File: src/rtl/muldiv_unit.sv
// RV64M iterative multiply/divide unit: shift-add multiply and restoring
// divide at one bit per cycle, with a registered register-file write port.
module muldiv_unit #(
   parameter int Width = 64
) (
   input  logic             clk,
   input  logic             rst,
   input  logic             start,
   input  logic [2:0]       op,
   input  logic [4:0]       rd,
   input  logic [Width-1:0] rs1_val,
   input  logic [Width-1:0] rs2_val,
   output logic             busy,
   output logic             done,
   output logic [Width-1:0] result,
   output logic             RegWrite,
   output logic [4:0]       WriteDataTrig
);

   localparam int CW = $clog2(Width);
   localparam logic [Width-1:0] MinNeg = {1'b1, {(Width-1){1'b0}}};

   typedef enum logic [1:0] {
      IDLE,
      CALC,
      DONE
   } state_t;

   state_t state_q, state_n;

   logic [CW-1:0]      cnt_q;
   logic [2:0]         op_q;
   logic [4:0]         rd_q;
   logic [Width-1:0]   a_q, b_q;
   logic [Width-1:0]   quo_q, rem_q;
   logic [2*Width-1:0] prod_q;
   logic               neg_q;

   logic               sa, sb;
   logic [Width-1:0]   abs_a, abs_b;
   logic [Width-1:0]   a_n, b_n;
   logic               neg_n;

   assign sa    = rs1_val[Width-1];
   assign sb    = rs2_val[Width-1];
   assign abs_a = sa ? -rs1_val : rs1_val;
   assign abs_b = sb ? -rs2_val : rs2_val;

   // neg_n marks the final negation: product/quotient sign, or dividend sign for REM
   always_comb begin
      a_n   = rs1_val;
      b_n   = rs2_val;
      neg_n = 1'b0;
      unique case (op)
         3'b001: begin
            a_n   = abs_a;
            b_n   = abs_b;
            neg_n = sa ^ sb;
         end
         3'b010: begin
            a_n   = abs_a;
            neg_n = sa;
         end
         3'b100: begin
            a_n   = abs_a;
            b_n   = abs_b;
            neg_n = sa ^ sb;
         end
         3'b110: begin
            a_n   = abs_a;
            b_n   = abs_b;
            neg_n = sa;
         end
         default: ;
      endcase
   end

   logic             b_zero;
   logic             ovf;
   logic             special;
   logic [Width-1:0] spec_res;

   assign b_zero  = (rs2_val == '0);
   assign ovf     = !op[0] && (rs1_val == MinNeg) && (rs2_val == '1);
   assign special = op[2] && (b_zero || ovf);

   always_comb begin
      spec_res = '0;
      if (b_zero)
         spec_res = op[1] ? rs1_val : '1;
      else
         spec_res = op[1] ? '0 : rs1_val;
   end

   logic               last;
   logic [2*Width-1:0] addend;
   logic [2*Width-1:0] prod_n, prod_s;
   logic [Width:0]     rem_sh, diff;
   logic [Width-1:0]   rem_n, quo_n;
   logic [Width-1:0]   quo_s, rem_s;
   logic [Width-1:0]   fin_res;

   assign last   = (cnt_q == CW'(Width-1));
   assign addend = b_q[cnt_q] ? ({{Width{1'b0}}, a_q} << cnt_q) : '0;
   assign prod_n = prod_q + addend;

   // remainder stays below the divisor, so bit Width of diff is the borrow
   assign rem_sh = {rem_q, quo_q[Width-1]};
   assign diff   = rem_sh - {1'b0, b_q};
   assign rem_n  = diff[Width] ? rem_sh[Width-1:0] : diff[Width-1:0];
   assign quo_n  = {quo_q[Width-2:0], ~diff[Width]};

   assign prod_s = neg_q ? -prod_n : prod_n;
   assign quo_s  = neg_q ? -quo_n : quo_n;
   assign rem_s  = neg_q ? -rem_n : rem_n;

   always_comb begin
      fin_res = '0;
      unique case (1'b1)
         op_q == 3'b000:
            fin_res = prod_s[Width-1:0];
         !op_q[2] && (op_q != 3'b000):
            fin_res = prod_s[2*Width-1:Width];
         op_q[2] && !op_q[1]:
            fin_res = quo_s;
         op_q[2] && op_q[1]:
            fin_res = rem_s;
         default: ;
      endcase
   end

   always_comb begin
      state_n = state_q;
      unique case (state_q)
         IDLE: if (start) state_n = special ? DONE : CALC;
         CALC: if (last) state_n = DONE;
         DONE: state_n = IDLE;
         default: state_n = IDLE;
      endcase
   end

   logic [4:0] rd_nx;
   assign rd_nx = (state_q == IDLE && start) ? rd : rd_q;

   always_ff @(posedge clk) begin
      if (rst) begin
         state_q  <= IDLE;
         busy     <= 1'b0;
         done     <= 1'b0;
         RegWrite <= 1'b0;
      end else begin
         state_q  <= state_n;
         busy     <= (state_n != IDLE);
         done     <= (state_n == DONE);
         RegWrite <= (state_n == DONE) && (rd_nx != 5'd0);
      end
   end

   always_ff @(posedge clk) begin
      if (rst) begin
         cnt_q  <= '0;
         op_q   <= '0;
         rd_q   <= '0;
         a_q    <= '0;
         b_q    <= '0;
         quo_q  <= '0;
         rem_q  <= '0;
         prod_q <= '0;
         neg_q  <= 1'b0;
         result <= '0;
      end else begin
         unique case (state_q)
            IDLE: if (start) begin
               op_q   <= op;
               rd_q   <= rd;
               a_q    <= a_n;
               b_q    <= b_n;
               neg_q  <= neg_n;
               quo_q  <= a_n;
               rem_q  <= '0;
               prod_q <= '0;
               cnt_q  <= '0;
               if (special) result <= spec_res;
            end
            CALC: begin
               prod_q <= prod_n;
               rem_q  <= rem_n;
               quo_q  <= quo_n;
               cnt_q  <= last ? '0 : cnt_q + 1'b1;
               if (last) result <= fin_res;
            end
            default: ;
         endcase
      end
   end

   assign WriteDataTrig = rd_q;

endmodule

File: config.mk
export PLATFORM = ihp-sg13g2
export DESIGN_NAME = muldiv_unit
export DESIGN_NICKNAME = d
export VERILOG_FILES = /design/src/rtl/muldiv_unit.sv
export SDC_FILE = /design/constraint.sdc
export NUM_CORES = 2
export LEC_CHECK = 0
export ABC_CLOCK_PERIOD_IN_PS = 9000
export BUFFER_PORTS_ARGS = -buffer_cell sg13g2_buf_2
export CAP_MARGIN = 20
export CORE_UTILIZATION = 45
export DETAILED_ROUTE_END_ITERATION = 8
export PLACE_DENSITY_LB_ADDON = 0.25
export SLEW_MARGIN = 20
export SYNTH_ARGS = -nofsm -noshare
export SYNTH_HDL_FRONTEND = slang
export SYNTH_SLANG_ARGS = --single-unit
File: constraint.sdc
create_clock -name clk -period 9 [get_ports clk]
set_input_delay 1.8 -clock clk [delete_from_list [all_inputs] [get_ports clk]]
set_output_delay 1.8 -clock clk [all_outputs]
set_load 0.005 [all_outputs]
==> run_results.csv <==
group,metric,value,unit
yosys,netlist_area,110000,um^2
critical_path,max_stage_delay,0.48,ns
power,powerDensity,58.8,nW/um^2
critical_path,reg2reg_from,"cnt_q[1]$_SDFFE_PP0P_",
finish,num-nets-final,9114,
power,leakage,8660,nW
sta,worstMarginPinSlew,0.792,ns
routing,viasPerCell,7.27,
clocking,htree_num_levels,4,
power,irDropWorstVdd,2.69,mV
critical_path,path_max_fanout,8,
clocking,numCtsBuffers,76,
floorplan,tap_cells,0,
sta,rsz0062_at_grt,"no",
clocking,cts_hold_buf,0,
clocking,cts_resized,0,
floorplan,fp.dieH,530,um
sta,max_freq,0.127,GHz
floorplan,die_area,281000,um^2
floorplan,die_w,530,um
routing,vias,65262,
critical_path,cpMostUsedCell,"buf_1",
clocking,cts_num_sinks,467,
sta,finalSetupViolCount,0,
yosys,yosysSeqAreaShare,20.7,%
critical_path,cp.required,9.24,ns
sta,min_period,7.89,ns
sta,finalSetupTns,0,ns
worst_hold_path,hp-class,"reg2reg",
floorplan,rows,130,
yosys,avgSynthCellArea,12.1,um^2
routing,avgRoutedWirePerCell,38.5,um
clocking,clk_pin_slew,0.03,ns
critical_path,critPathCaptureType,"register",
critical_path,crit_buf_inv,9,
floorplan,core,243000,um^2
placement,port_buffers,210,
placement,place_congestion,0.646,
yosys,ys.flop_type,"dfrbpq_1",
finish,fin_cells,8980,
critical_path,worstSetupPathType,"reg2reg",
critical_path,r2r_end,"result[60]$_SDFFE_PP0P_",
grt,grt_overflow,0,
finish,final_util,45.2,%
clocking,cts_tree,"done",
critical_path,startpoint_type,"register",
sta,holdWs,0.285,ns
worst_hold_path,hold_path_end,"result[50]$_SDFFE_PP0P_",
sta,hold_viol_final,0,
routing,routed_wl,345000,um
grt,grt_max_degree,17,
grt,grt_pass1_wl,486000,um
flow_run,drv_cap,0,
grt,grt_antenna_before_repair,1,
routing,firstDrtPassIters,5,
routing,drtAntennaViolNets,0,
finish,drive_gt1_share,4.19,%
floorplan,start_util,45.4,%
sta,drv_fanout,1,
yosys,ys_types,42,
placement,placed_area,106000,um^2
finish,area_growth_syn_to_layout,-0.404,%
yosys,ys_ff_latch,467,
yosys,syn_inst,9118,
critical_path,r2r_slack,1.11,ns
sta,final_max_slew_viol_count,0,
outcome,status,"finished with violations",
critical_path,critPathArrivalTime,8.13,ns
critical_path,path_delay_family,"simple AND/OR/NAND/NOR gates",
worst_hold_path,hold_path_startpoint,"result[50]$_SDFFE_PP0P_",
sta,relSlewSlack,68.4,%
placement,dp_hpwl,295000,um
clocking,clock_latency,0.36,ns
worst_hold_path,min_path_cells,2,
yosys,yosysWarnings,1,
sta,clock_skew,0.0253,ns
outcome,violations,"max-fanout violations",
critical_path,worstRegToRegCells,34,
clocking,post-cts-setup-buffers,0,
grt,grt_usage,15.3,%
sta,fin_crit_sh,87.7,%
floorplan,ios,211,
routing,drc,0,
clocking,cts_buffer_depth,3,
grt,grt_pass1_vias,61388,
routing,drtIter0Drc,6364,
critical_path,cp_slowest_cell,"a221oi_1",
clocking,cts_root_buf,"buf_16",
finish,antennaDiodeCount,0,
finish,final_design_area_no_fill,110000,um^2
placement,place_inst,8897,
-- cells by family after synthesis --
group | share of synthesized area (%)
multiplexers | 6.86
AO/OA/AOI/OAI | 20.1
XOR/XNOR | 9.45
other | 0.00658
AND/OR/NAND/NOR | 28.5
flip-flops | 20.7
buffers and inverters | 14.4
-- synth_stat cells, types with 18 or more instances --
cell      count  area share, %
a21oi_1     659            5.4
nor4_2       21           0.41
nor3_1      281            2.3
buf_1      1089            7.2
a221oi_1    180            2.4
or2_1       146            1.2
o21ai_1     733            6.0
nor2b_1     134            1.1
nand3b_1     55           0.63
buf_2       258            2.1
and3_1       55           0.63
nor2_2       18           0.18
a22oi_1     428            4.2
xnor2_1     544            7.2
a21o_1      158            1.8
nand2_1     831            5.5
buf_8        75            1.6
xor2_1      174            2.3
buf_4       116            1.5
nand4_1     112            1.1
inv_1       302            1.5
and4_1       34           0.45
nor2_1     1026            6.8
nand2b_1    181            1.5
or3_1        99            1.1
dfrbpq_1    467             21
and2_1      204            1.7
or4_1        62           0.82
nor4_1      107            1.1
nand3_1     219            1.8
mux4_1      111            3.8
mux2_1      184            3.0
-- metal layers --
layer | vias to the layer above | wire, um | global-route usage, %
Metal1 | 30434 | - | -
Metal4 | 202 | 38300 | 2.87
Metal5 | - | 4830 | 0.603
Metal2 | 30789 | 141000 | 32.4
Metal3 | 3837 | 162000 | 25.9
-- how the worst max path moves through the flow --
stage | startpoint | to | depth (start not counted)
detailed placement | cnt_q[1]$_SDFFE_PP0P_ | result[60]$_SDFFE_PP0P_ | 36
global route | cnt_q[1]$_SDFFE_PP0P_ | result[60]$_SDFFE_PP0P_ | 36
floorplan | rs1_val[0] | result[51]$_SDFFE_PP0P_ | 34
CTS | cnt_q[1]$_SDFFE_PP0P_ | result[60]$_SDFFE_PP0P_ | 36
finish | cnt_q[1]$_SDFFE_PP0P_ | result[60]$_SDFFE_PP0P_ | 34
global placement | cnt_q[1]$_SDFFE_PP0P_ | result[59]$_SDFFE_PP0P_ | 36
-- worst min-delay path: stages, from the launching register on --
cell	delay (ns)
dfrbpq_1	0.17
nand2_1	0.03
o21ai_1	0.04
-- flip-flops by register name, indices dropped and copies added (netlist names) --
| name | count |
|---|---|
| quo_q | 64 |
| a_q | 64 |
| cnt_q | 6 |
| prod_q | 128 |
| neg_q | 1 |
| WriteDataTrig | 5 |
| b_q | 64 |
| state_q | 1 |
| op_q | 3 |
| result | 64 |
| done | 1 |
| busy | 1 |
| RegWrite | 1 |
| rem_q | 64 |
-- layout by cell type (no fill, tap or decap), drive strengths merged --
master | Yosys | routed
nand2 | 833 | 833
and4 | 34 | 34
xor2 | 174 | 174
inv | 307 | 309
nand4 | 112 | 112
buf | 1548 | 942
and2 | 204 | 204
or4 | 62 | 62
or2 | 147 | 147
nor4 | 128 | 128
a21o | 158 | 158
o21ai | 733 | 733
and3 | 56 | 56
nand3b | 55 | 55
xnor2 | 544 | 544
a21oi | 675 | 675
a22oi | 428 | 428
nor3 | 294 | 294
nand3 | 219 | 219
nor2b | 139 | 139
dfrbpq | 467 | 467
mux4 | 111 | 111
nor2 | 1044 | 1044
or3 | 99 | 99
mux2 | 184 | 184
nand2b | 182 | 182
a221oi | 180 | 180
tiehi | 1 | 467
-- per-stage QoR --
stage / setup slack (ns) / power (mW)
after floorplan: 3.24 / 4.00
after global placement: 1.34 / 4.36
after detailed placement: 1.33 / 4.38
after CTS: 1.33 / 6.41
after global routing: 0.663 / 6.63
final: 1.11 / 6.46
-- power breakdown --
group | switching, mW | internal, mW
Sequential | 0.0852 | 2.91
Clock | 0.739 | 1.31
Combinational | 0.954 | 0.455
-- cell type report --
type                            count  area, um^2
Timing Repair Buffer              861        6630
Multi-Input combinational cell   6795       71600
Clock inverter                      2        16.3
Inverter                          307        1680
Sequential cell                   467       22900
Fill cell                       15437      133000
Tie cell                          467        3390
Clock buffer                       81        3670
(Power assumes the default switching activity.)
